==> config.mk <==
export PLATFORM = asap7
export DESIGN_NAME = plintr_axil_irq_ctrl_flat
export DESIGN_NICKNAME = d
export VERILOG_FILES = /design/src/rtl/plintr_pkg.sv /design/src/rtl/plintr_axil_irq_ctrl_if.sv /design/src/rtl/plintr_src_detect.sv /design/src/rtl/plintr_axil_irq_ctrl.sv /design/src/flat_wrapper.sv
export SDC_FILE = /design/constraint.sdc
export NUM_CORES = 1
export LEC_CHECK = 0
export BUFFER_PORTS_ARGS = -buffer_cell BUFx2_ASAP7_75t_R
export CORE_ASPECT_RATIO = 1.2
export CORE_UTILIZATION = 35
export CORNER = BC
export CTS_BUF_LIST = BUFx16f_ASAP7_75t_R
export DETAILED_ROUTE_END_ITERATION = 8
export GPL_ROUTABILITY_DRIVEN = 0
export PLACE_DENSITY_LB_ADDON = 0.08
export SLEW_MARGIN = 30
export SYNTH_ARGS = -nofsm -noshare
export SYNTH_HDL_FRONTEND = slang
export SYNTH_SLANG_ARGS = --single-unit
==> constraint.sdc <==
# times in ps, capacitances in fF
create_clock -name S_AXI_ACLK -period 150 [get_ports S_AXI_ACLK]
set_input_delay 15 -clock S_AXI_ACLK [delete_from_list [all_inputs] [get_ports S_AXI_ACLK]]
set_output_delay 15 -clock S_AXI_ACLK [all_outputs]
set_load 5 [all_outputs]
==> src/rtl/plintr_pkg.sv <==
// Shared definitions for the AXI-Lite interrupt controller: register map and response codes.
package plintr_pkg;

  // Register byte offsets
  localparam logic [4:0] GIE_OFF = 5'h00;
  localparam logic [4:0] IER_OFF = 5'h04;
  localparam logic [4:0] ISR_OFF = 5'h08;
  localparam logic [4:0] IAR_OFF = 5'h0C;
  localparam logic [4:0] IPR_OFF = 5'h10;

  // AXI response code
  typedef enum logic [1:0] {
    RESP_OKAY   = 2'b00,
    RESP_EXOKAY = 2'b01,
    RESP_SLVERR = 2'b10,
    RESP_DECERR = 2'b11
  } axi_resp_e;

endpackage

==> src/rtl/plintr_axil_irq_ctrl_if.sv <==
// AXI4-Lite bus bundle (no ID, no PROT) with master and slave views.
interface plintr_axil_irq_ctrl_if #(
  parameter int ADDR_W = 5,
  parameter int DATA_W = 32
);
  import plintr_pkg::*;

  logic [ADDR_W-1:0]   awaddr;
  logic                awvalid;
  logic                awready;
  logic [DATA_W-1:0]   wdata;
  logic [DATA_W/8-1:0] wstrb;
  logic                wvalid;
  logic                wready;
  axi_resp_e           bresp;
  logic                bvalid;
  logic                bready;
  logic [ADDR_W-1:0]   araddr;
  logic                arvalid;
  logic                arready;
  logic [DATA_W-1:0]   rdata;
  axi_resp_e           rresp;
  logic                rvalid;
  logic                rready;

  modport slave (
    input  awaddr, awvalid, wdata, wstrb, wvalid, bready, araddr, arvalid, rready,
    output awready, wready, bresp, bvalid, arready, rdata, rresp, rvalid
  );

  modport master (
    output awaddr, awvalid, wdata, wstrb, wvalid, bready, araddr, arvalid, rready,
    input  awready, wready, bresp, bvalid, arready, rdata, rresp, rvalid
  );

endinterface

==> src/rtl/plintr_src_detect.sv <==
// One interrupt source: synchroniser chain, polarity normalisation, edge/level event.
module plintr_src_detect #(
  parameter int SYNC_STAGES = 2,
  parameter bit EDGE        = 1'b1,
  parameter bit ACTIVE_HIGH = 1'b1
) (
  input  logic clk,
  input  logic rst_n,
  input  logic intr_in,
  output logic evt
);

  logic sync_out;
  logic norm;
  logic prev_q, prev_d;

  if (SYNC_STAGES == 0) begin : g_bypass
    assign sync_out = intr_in;
  end else begin : g_sync
    logic [SYNC_STAGES-1:0] sync_q, sync_d;

    // Shift the raw input one stage deeper per clock
    always_comb sync_d = SYNC_STAGES'({sync_q, intr_in});

    // Synchroniser flops, cleared by reset
    always_ff @(posedge clk) begin
      if (!rst_n) sync_q <= '0;
      else        sync_q <= sync_d;
    end

    assign sync_out = sync_q[SYNC_STAGES-1];
  end

  // Normalise polarity and derive the event; edge mode compares with last cycle
  always_comb begin
    norm   = ACTIVE_HIGH ? sync_out : ~sync_out;
    prev_d = norm;
    evt    = EDGE ? (norm & ~prev_q) : norm;
  end

  // Previous normalised value for rising-edge detection
  always_ff @(posedge clk) begin
    if (!rst_n) prev_q <= 1'b0;
    else        prev_q <= prev_d;
  end

endmodule

==> src/rtl/plintr_axil_irq_ctrl.sv <==
// AXI4-Lite interrupt controller: latches masked PL interrupt events and drives one irq line.
module plintr_axil_irq_ctrl
  import plintr_pkg::*;
#(
  parameter int                       C_S_AXI_DATA_WIDTH  = 32,
  parameter int                       C_S_AXI_ADDR_WIDTH  = 5,
  parameter int                       C_NUM_OF_INTR       = 1,
  parameter logic [C_NUM_OF_INTR-1:0] C_INTR_SENSITIVITY  = '1,
  parameter logic [C_NUM_OF_INTR-1:0] C_INTR_ACTIVE_STATE = '1,
  parameter bit                       C_IRQ_SENSITIVITY   = 1'b1,
  parameter bit                       C_IRQ_ACTIVE_STATE  = 1'b1,
  parameter int                       C_SYNC_STAGES       = 2
) (
  input  logic                     S_AXI_ACLK,
  input  logic                     S_AXI_ARESETN,
  plintr_axil_irq_ctrl_if.slave    s_axi,
  input  logic [C_NUM_OF_INTR-1:0] intr_in,
  output logic                     irq
);

  localparam int N  = C_NUM_OF_INTR;
  localparam int AW = C_S_AXI_ADDR_WIDTH;
  localparam int DW = C_S_AXI_DATA_WIDTH;

  logic          gie_q, gie_d;
  logic [N-1:0]  ier_q, ier_d;
  logic [N-1:0]  isr_q, isr_d;
  logic [N-1:0]  evt;
  logic [N-1:0]  wmask;
  logic [N-1:0]  ack;
  logic          wr_rdy_q, wr_rdy_d;
  logic          bvalid_q, bvalid_d;
  logic          ar_rdy_q, ar_rdy_d;
  logic          rvalid_q, rvalid_d;
  logic [DW-1:0] rdata_q, rdata_d;
  logic          irq_q, irq_d;
  logic          cond_prev_q, cond_prev_d;
  logic          wr_hs, rd_hs, irq_cond;

  // Per-source detectors and the byte-strobe mask bit that covers each source
  for (genvar gi = 0; gi < N; gi++) begin : g_src
    plintr_src_detect #(
      .SYNC_STAGES (C_SYNC_STAGES),
      .EDGE        (C_INTR_SENSITIVITY[gi]),
      .ACTIVE_HIGH (C_INTR_ACTIVE_STATE[gi])
    ) u_src (
      .clk     (S_AXI_ACLK),
      .rst_n   (S_AXI_ARESETN),
      .intr_in (intr_in[gi]),
      .evt     (evt[gi])
    );
    assign wmask[gi] = s_axi.wstrb[gi/8];
  end

  // Bus handshakes, register writes, status latching and irq generation
  always_comb begin
    wr_hs    = wr_rdy_q & s_axi.awvalid & s_axi.wvalid;
    rd_hs    = ar_rdy_q & s_axi.arvalid;
    // Ready pulses for one cycle; blocked while a response is still outstanding
    wr_rdy_d = s_axi.awvalid & s_axi.wvalid & ~bvalid_q & ~wr_rdy_q;
    bvalid_d = wr_hs | (bvalid_q & ~s_axi.bready);
    ar_rdy_d = s_axi.arvalid & ~rvalid_q & ~ar_rdy_q;
    rvalid_d = rd_hs | (rvalid_q & ~s_axi.rready);

    gie_d = gie_q;
    ier_d = ier_q;
    ack   = '0;
    if (wr_hs) begin
      case (s_axi.awaddr)
        AW'(GIE_OFF): if (s_axi.wstrb[0]) gie_d = s_axi.wdata[0];
        AW'(IER_OFF): ier_d = (ier_q & ~wmask) | (s_axi.wdata[N-1:0] & wmask);
        AW'(IAR_OFF): ack = s_axi.wdata[N-1:0] & wmask;
        default: ;
      endcase
    end

    // Set beats clear so an event coinciding with its ack is kept
    isr_d = (isr_q & ~ack) | (evt & ier_q);

    rdata_d = rdata_q;
    if (rd_hs) begin
      case (s_axi.araddr)
        AW'(GIE_OFF): rdata_d = DW'(gie_q);
        AW'(IER_OFF): rdata_d = DW'(ier_q);
        AW'(ISR_OFF): rdata_d = DW'(isr_q);
        AW'(IPR_OFF): rdata_d = DW'(isr_q & ier_q);
        default:      rdata_d = '0;
      endcase
    end

    irq_cond    = gie_q & |(isr_q & ier_q);
    cond_prev_d = irq_cond;
    irq_d       = C_IRQ_SENSITIVITY ? irq_cond : (irq_cond & ~cond_prev_q);
  end

  // State registers; reset abandons any in-flight transaction
  always_ff @(posedge S_AXI_ACLK) begin
    if (!S_AXI_ARESETN) begin
      gie_q       <= 1'b0;
      ier_q       <= '0;
      isr_q       <= '0;
      wr_rdy_q    <= 1'b0;
      bvalid_q    <= 1'b0;
      ar_rdy_q    <= 1'b0;
      rvalid_q    <= 1'b0;
      rdata_q     <= '0;
      irq_q       <= 1'b0;
      cond_prev_q <= 1'b0;
    end else begin
      gie_q       <= gie_d;
      ier_q       <= ier_d;
      isr_q       <= isr_d;
      wr_rdy_q    <= wr_rdy_d;
      bvalid_q    <= bvalid_d;
      ar_rdy_q    <= ar_rdy_d;
      rvalid_q    <= rvalid_d;
      rdata_q     <= rdata_d;
      irq_q       <= irq_d;
      cond_prev_q <= cond_prev_d;
    end
  end

  assign s_axi.awready = wr_rdy_q;
  assign s_axi.wready  = wr_rdy_q;
  assign s_axi.bvalid  = bvalid_q;
  assign s_axi.bresp   = RESP_OKAY;
  assign s_axi.arready = ar_rdy_q;
  assign s_axi.rvalid  = rvalid_q;
  assign s_axi.rdata   = rdata_q;
  assign s_axi.rresp   = RESP_OKAY;
  assign irq           = C_IRQ_ACTIVE_STATE ? irq_q : ~irq_q;

endmodule

==> src/flat_wrapper.sv <==
// flat-port wrapper written by rule: the top's interface ports become plain ports
module plintr_axil_irq_ctrl_flat import plintr_pkg::*;
#(
  parameter int                       C_S_AXI_DATA_WIDTH  = 32,
  parameter int                       C_S_AXI_ADDR_WIDTH  = 5,
  parameter int                       C_NUM_OF_INTR       = 1,
  parameter logic [C_NUM_OF_INTR-1:0] C_INTR_SENSITIVITY  = '1,
  parameter logic [C_NUM_OF_INTR-1:0] C_INTR_ACTIVE_STATE = '1,
  parameter bit                       C_IRQ_SENSITIVITY   = 1'b1,
  parameter bit                       C_IRQ_ACTIVE_STATE  = 1'b1,
  parameter int                       C_SYNC_STAGES       = 2
)
  (S_AXI_ACLK, S_AXI_ARESETN, intr_in, irq, s_axi_awaddr, s_axi_awvalid, s_axi_wdata, s_axi_wstrb, s_axi_wvalid, s_axi_bready, s_axi_araddr, s_axi_arvalid, s_axi_rready, s_axi_awready, s_axi_wready, s_axi_bresp, s_axi_bvalid, s_axi_arready, s_axi_rdata, s_axi_rresp, s_axi_rvalid);
  plintr_axil_irq_ctrl_if #(.ADDR_W(5), .DATA_W(32)) s_axi_i ();
  input  logic S_AXI_ACLK;
  input  logic S_AXI_ARESETN;
  input  logic [C_NUM_OF_INTR-1:0] intr_in;
  output logic irq;
  input wire logic [$bits(s_axi_i.awaddr)-1:0] s_axi_awaddr;
  input wire logic [$bits(s_axi_i.awvalid)-1:0] s_axi_awvalid;
  input wire logic [$bits(s_axi_i.wdata)-1:0] s_axi_wdata;
  input wire logic [$bits(s_axi_i.wstrb)-1:0] s_axi_wstrb;
  input wire logic [$bits(s_axi_i.wvalid)-1:0] s_axi_wvalid;
  input wire logic [$bits(s_axi_i.bready)-1:0] s_axi_bready;
  input wire logic [$bits(s_axi_i.araddr)-1:0] s_axi_araddr;
  input wire logic [$bits(s_axi_i.arvalid)-1:0] s_axi_arvalid;
  input wire logic [$bits(s_axi_i.rready)-1:0] s_axi_rready;
  output wire logic [$bits(s_axi_i.awready)-1:0] s_axi_awready;
  output wire logic [$bits(s_axi_i.wready)-1:0] s_axi_wready;
  output wire logic [$bits(s_axi_i.bresp)-1:0] s_axi_bresp;
  output wire logic [$bits(s_axi_i.bvalid)-1:0] s_axi_bvalid;
  output wire logic [$bits(s_axi_i.arready)-1:0] s_axi_arready;
  output wire logic [$bits(s_axi_i.rdata)-1:0] s_axi_rdata;
  output wire logic [$bits(s_axi_i.rresp)-1:0] s_axi_rresp;
  output wire logic [$bits(s_axi_i.rvalid)-1:0] s_axi_rvalid;
  assign s_axi_i.awaddr = s_axi_awaddr;
  assign s_axi_i.awvalid = s_axi_awvalid;
  assign s_axi_i.wdata = s_axi_wdata;
  assign s_axi_i.wstrb = s_axi_wstrb;
  assign s_axi_i.wvalid = s_axi_wvalid;
  assign s_axi_i.bready = s_axi_bready;
  assign s_axi_i.araddr = s_axi_araddr;
  assign s_axi_i.arvalid = s_axi_arvalid;
  assign s_axi_i.rready = s_axi_rready;
  assign s_axi_awready = s_axi_i.awready;
  assign s_axi_wready = s_axi_i.wready;
  assign s_axi_bresp = s_axi_i.bresp;
  assign s_axi_bvalid = s_axi_i.bvalid;
  assign s_axi_arready = s_axi_i.arready;
  assign s_axi_rdata = s_axi_i.rdata;
  assign s_axi_rresp = s_axi_i.rresp;
  assign s_axi_rvalid = s_axi_i.rvalid;
  plintr_axil_irq_ctrl #(.C_S_AXI_DATA_WIDTH(C_S_AXI_DATA_WIDTH), .C_S_AXI_ADDR_WIDTH(C_S_AXI_ADDR_WIDTH), .C_NUM_OF_INTR(C_NUM_OF_INTR), .C_INTR_SENSITIVITY(C_INTR_SENSITIVITY), .C_INTR_ACTIVE_STATE(C_INTR_ACTIVE_STATE), .C_IRQ_SENSITIVITY(C_IRQ_SENSITIVITY), .C_IRQ_ACTIVE_STATE(C_IRQ_ACTIVE_STATE), .C_SYNC_STAGES(C_SYNC_STAGES)) u_core (.S_AXI_ACLK(S_AXI_ACLK), .S_AXI_ARESETN(S_AXI_ARESETN), .s_axi(s_axi_i), .intr_in(intr_in), .irq(irq));
endmodule
==> flow_summary.yaml, run 1 <==
run_status:
  status: "completed"
die:
  die-height_um: 7.970
  core_area_sq_um: 27.86
  die_area_sq_um: 55.59
  rows: 21
  fp.dieW_um: 6.975
  num_io_pins: 96
  initial_core_util: 0.3731
clocking:
  cts.clk_slew.worst_paths_ps: 7
  cts.sinks: 12
  numCtsBuffers: 3
  cts_tree: "built"
  h-tree-depth: 1
  cts_buffer_depth: 2
  cts-root-buf: "BUFx16f"
  clock_latency_ps: 27
yosys:
  avgSynthCellArea_sq_um: 0.1050
  ys_ff_latch: 12
  syn_inst: 99
  synth_area_leaders: "DFFHQNx1 34%, BUFx2 26%, INVx1 5.9%"
  synth_top_cell_by_area: "DFFHQNx1"
  yosys_warnings: 1
  netlist.area_leader.share: 0.3366
  synth.cell_area_sq_um: 10.40
  yosysUniqueCellTypes: 21
  seq_area_frac_synth: 0.3366
final_layout:
  area_delta_synth_final_pct: 31.41
  fillCellCount: 182
  antenna_cells: 0
  final_nets: 185
  multi_input_area_sq_um: 3.543
  final_common_cell: "TIELOx1"
  final_util: 0.4903
  fin_area_sq_um: 13.66
  register_area_sq_um: 3.499
  layout_common_cells: "35 x TIELOx1, 27 x BUFx2, 14 x INVx1, 12 x DFFHQNx1"
  drive_gt1_frac: 0.3615
critical_path:
  cp-end-kind: "flip-flop"
  startpoint_type: "flip-flop"
  required_ps: 172
  worst-endpoint-arrival_ps: 150
  path_max_fanout: 5
  r2r_cells: 3
  crit_type: "reg2reg"
power:
  power_mw: 0.4399
  leakagePower_nw: 7.444
  irDropWorstVdd_mv: 14.58
  power_density_mw_per_mm2: 32200
sta:
  maxSlewViolCount: 0
  finalHoldViolations: 0
  worst_pin_slew_ps: 30.62
  fin_skew_ps: 1.050
  period_minus_slack_ps: 127.7
  final-setup-viol-count: 0
  final.setup.tns_ps: 0
  fmax_ghz: 7.832
  fin_hold_ws_ps: 1.572
  slew_headroom: 0.9043
  rsz0062_at_grt: "no"
  period_share: 0.8512
global_route:
  grt_use_m3: 0.06482
  grt_pass1_vias: 770
  grt_util_all_layers: 0.04473
  use_m4: 0.03775
  grt-ovfl-total: 0
  grt_max_degree: 11
  grt_pass1_wl_um: 310
  m2_usage: 0.08350
  grt-busiest-layer: "M2"
routing:
  wl_per_cell_um: 1.140
  ant_nets: 0
  drt_iter0_drc: 0
  drc: 0
  dr.pass1.iters: 1
  dr_total_vias: 731
  drt-total-wl_um: 196
  via_per_inst: 4.250
run:
  max_cap_violations: 0
hold_path:
  holdPathStages: 2
  min_path_type: "in2reg"
place:
  place_area_sq_um: 12.57
  portBuffers: 26
  hpwl_um: 175.1
## Yosys cell counts
master    count
AOI211x1      1
NOR2x1        4
OR3x1         1
AND3x1        2
DFFHQNx1     12
AND4x1        1
OR5x1         1
AND5x1        1
OAI21x1       1
OR4x1         3
OA211x2       3
OAI22x1       1
AO32x1        1
TIELOx1       1
AOI21x1       1
INVx1        14
AND2x2        4
NAND2x1       4
BUFx2        37
OR2x2         3
AO21x2        3
## flip-flops by register name, summed over array words and instances, names as in the netlist
signal / flops
u_core.g_src.u_src.g_sync.sync_q: 2
u_core.g_src.u_src.prev_q: 1
u_core.gie_q: 1
u_core.ier_q: 1
u_core.irq: 1
u_core.isr_q: 1
u_core.s_axi.arready: 1
u_core.s_axi.awready: 1
u_core.s_axi.bvalid: 1
u_core.s_axi.rdata: 1
u_core.s_axi.rvalid: 1
## final cells by class
cell class / count / area share
clock inverters: 1 / 0.004269
tie cells: 35 / 0.1121
repair buffers: 30 / 0.1633
clock buffers: 3 / 0.07044
multi-input cells: 35 / 0.2593
well taps: 42 / 0.08965
flip-flops and latches: 12 / 0.2561
inverters: 14 / 0.04482
## metal layers
| metal | share of wire | wire [um] | vias to the layer above |
|---|---|---|---|
| M4 | 0.14 | 28 | 34 |
| M1 | - | - | 306 |
| M6 | 0 | 0 | 0 |
| M7 | 0 | 0 | - |
| M2 | 0.36 | 71 | 322 |
| M5 | 0.14 | 27 | 0 |
| M3 | 0.35 | 69 | 69 |
## worst max-delay path, stage by stage, from the launching register on
cell,delay [ps]
DFFHQNx1,37
OR5x1,40
OA211x2,26
AO21x2,18
## final timing paths
kind	start	end	slack, ps
worst max register to register	u_core.s_axi.awready	u_core.ier_q	22
worst min-delay path	s_axi_arvalid	u_core.s_axi.arready	2
worst max-delay path	u_core.s_axi.awready	u_core.ier_q	22
worst min register to register	u_core.g_src[0].u_src.g_sync.sync_q[0]	u_core.g_src[0].u_src.g_sync.sync_q[1]	33
## repair_timing
item / 4_1_cts / 5_1_grt
endpoints found under the hold margin: 1 / 0
hold buffers: 1 / 0
setup buffers: 0 / 0
resized for setup: 0 / 0
## power by group
| group | leakage (nW) | switching, mW | internal, mW |
|---|---|---|---|
| registers | 1.96 | 0.00146 | 0.125 |
| logic | 4.47 | 0.0526 | 0.0181 |
| clock network | 1.01 | 0.0585 | 0.184 |
| total | 7.44 | 0.113 | 0.327 |
## metrics by stage
stage          setup slack (ps)  instances
2_1_floorplan             18.47        133
3_3_place_gp              13.38        167
3_5_place_dp              13.22        167
4_1_cts                   22.84        172
5_1_grt                   19.03        172
6_report                  22.31        172
## logic make-up (layout without fill, tap and decap cells)
kind of cell / count (synthesis) / count (layout) / share of synthesized area
buf+inv: 51 / 48 / 0.3184
other cells: 1 / 35 / 0.004208
flops: 12 / 12 / 0.3366
simple gates: 24 / 24 / 0.2132
compound gates: 11 / 11 / 0.1276
No activity file was read; power rests on OpenSTA's default activity.
==> run 2, diff against run 1 <==
ABC_AREA = 1   (was not set)
CORE_MARGIN = 3   (was not set)
CORE_UTILIZATION = 37   (was 35)
==> flow_summary.yaml, run 2 <==
run_status:
  status: "completed"
hold_path:
  hp-start: "s_axi_arvalid"
  min_path_type: "in2reg"
yosys:
  syn_inst: 113
  yosys_warnings: 1
  netlist.area_leader.share: 0.2916
  synth_area_leaders: "DFFHQNx1 29%, BUFx2 22%, NOR2x1 8.7%"
  yosysUniqueCellTypes: 24
  synth.cell_area_sq_um: 12.00
  ys_top_cells_by_count: "36 x BUFx2, 16 x INVx1, 12 x DFFHQNx1, 12 x NOR2x1, 5 x OAI21x1"
  seq_area_frac_synth: 0.2916
  ys_ff_latch: 12
  async_reset_ff_frac: 0
  synth_top_cell_by_area: "DFFHQNx1"
  dominantRegCellSynth: "DFFHQNx1"
  avgSynthCellArea_sq_um: 0.1062
  synth.most_common_cell: "BUFx2"
routing:
  drt-total-wl_um: 326
  drc: 0
  ant_nets: 0
  via_per_inst: 4.195
  dr.pass1.iters: 2
  drt_iter0_drc: 4
  dr_total_vias: 776
  wl_per_cell_um: 1.762
power:
  comb_power_share: 0.175
  power_frac_clock: 0.540
  irDropWorstVdd_mv: 17.41
  internal_power_mw: 0.3271
  p_sw_mw: 0.1203
  p_seq_frac: 0.285
  power_density_mw_per_mm2: 29740
  leakagePower_nw: 7.840
  switching_share: 0.2689
critical_path:
  critPathMaxStageDelay_ps: 44
  rr_startpoint: "u_core.s_axi.awready"
  cp_top_family: "flip-flops"
  crit_type: "reg2out"
  required_ps: 135
  path_max_fanout: 3
  worst-endpoint-arrival_ps: 105
  cp-end-kind: "output pin"
  startpoint_type: "flip-flop"
  cp_cell_sequence: "INVx4 > BUFx2"
  cp_num_buf_inv: 2
  crit_path_start: "u_core.s_axi.awready"
  slowest_stage: "DFFHQNx1"
run:
  max_cap_violations: 0
clocking:
  cts.sinks: 12
  cts_buffer_depth: 2
  numCtsBuffers: 3
  cts_setup_buffers: 0
  cts-root-buf: "BUFx16f"
  h-tree-depth: 1
  cts_tree: "built"
  cts_resized: 0
  cts.clk_slew.worst_paths_ps: 6
  clock_latency_ps: 27
final_layout:
  area_delta_synth_final_pct: 25.40
  drive_gt1_frac: 0.3121
  final_common_cell: "TIELOx1"
  largest_reg_flops: 2
  antenna_cells: 0
  layout_common_cells: "35 x TIELOx1, 27 x BUFx2, 16 x INVx1, 12 x NOR2x1, 12 x DFFHQNx1"
  final_util: 0.4938
  largest_register: "u_core.g_src.u_src.g_sync.sync_q"
  final_nets: 196
sta:
  final.setup.tns_ps: 0
  period_share: 0.7967
  fmax_ghz: 8.368
  finalHoldViolations: 0
  rsz0062_at_grt: "no"
  worst_pin_slew_ps: 33.36
  period_minus_slack_ps: 119.5
  final-setup-viol-count: 0
  slew_headroom: 0.8958
  maxSlewViolCount: 0
  fin_skew_ps: 0.5093
die:
  num_io_pins: 96
  fp.dieW_um: 11.20
  die-height_um: 12.24
  rows: 22
  die_area_sq_um: 137.0
  initial_core_util: 0.3938
  core_area_sq_um: 30.47
global_route:
  grt_pass1_wl_um: 457
  grt_max_degree: 9
  grt_util_all_layers: 0.02908
  grt_pass1_vias: 863
  grt-ovfl-total: 0
place:
  hpwl_um: 308.6
  portBuffers: 26
## run 2: changes by cell type after synthesis, sizes merged, moves of 2 or more
cell / previous run / this run
OR2: 3 / 1
OA21: 0 / 2
AND3: 2 / 4
NOR2: 4 / 14
OAI21: 1 / 5
OR4: 3 / 0
INV: 14 / 19
OA211: 3 / 0
NAND3: 0 / 4
## run 2: logic make-up after synthesis
logic type,synth area share
buffers and inverters,0.3050
and+or+nand+nor,0.3001
DFF,0.2916
AOI/OAI and AO/OA,0.09964
other,0.003645
## run 2: worst reg2reg max path: cells and delay by family (launching register included)
| kind | cells | stage delay, ps |
|---|---|---|
| AO/OA/AOI/OAI | 2 | 17 |
| buffers and inverters | 2 | 17 |
| flip-flops | 1 | 45 |
| AND/OR/NAND/NOR | 2 | 29 |
## run 2: repair_timing
action | CTS | global route
hold buffers | 1 | 0
hold endpoints to repair | 1 | 0
endpoints found under the setup margin | 0 | 0
## run 2: metrics by stage
| stage | area [sq um] | setup slack [ps] | hold WS, ps | instances | power [mW] |
|---|---|---|---|---|---|
| floorplan | 13.49 | 27.47 | 15.69 | 147 | 0.2080 |
| global placement | 13.95 | 30.10 | 28.82 | 180 | 0.2050 |
| detailed placement | 13.95 | 28.83 | 29.02 | 180 | 0.2054 |
| global route | 15.05 | 26.01 | 3.047 | 185 | 0.4590 |
| finish | 15.05 | 30.50 | 1.898 | 185 | 0.4475 |
| CTS | 15.05 | 28.98 | 0.9466 | 185 | 0.4483 |
## run 2: area by class of cell
cell class                      count  area (sq um)
Multi-Input combinational cell     44         4.797
Fill cell                         194         15.43
Clock buffer                        3        0.9623
Clock inverter                      1       0.05832
Timing Repair Buffer               27         1.968
Tap cell                           44         1.283
Inverter                           19        0.9477
Tie cell                           35         1.531
Sequential cell                    12         3.499
## run 2: power by group through the flow
stage                     sequential (mW)  clock [mW]  combinational [mW]
after floorplan                     0.130           0              0.0784
after global placement              0.130           0              0.0753
after detailed placement            0.130           0              0.0757
after CTS                           0.128       0.244              0.0763
after global routing                0.128       0.249              0.0824
final                               0.128       0.242              0.0781
## run 2: path summary, 6_finish.rpt
kind | end | slack [ps] | depth (start not counted)
max reg2reg | u_core.gie_q | 31 | 6
min | u_core.s_axi.arready | 2 | 2
min reg2reg | u_core.g_src[0].u_src.g_sync.sync_q[1] | 33 | 1
max | s_axi_awready | 30 | 2
## run 2: routing by layer
metal / vias up / GRT usage / routed length [um] / part of all wire
M3: 65 / 0.04788 / 126 / 0.39
M5: 0 / 0.02860 / 49 / 0.15
M7: - / 0 / 0 / 0
M1: 326 / - / - / -
M2: 350 / 0.03438 / 73 / 0.22
M6: 0 / 0 / 0 / 0
M4: 35 / 0.03737 / 76 / 0.23
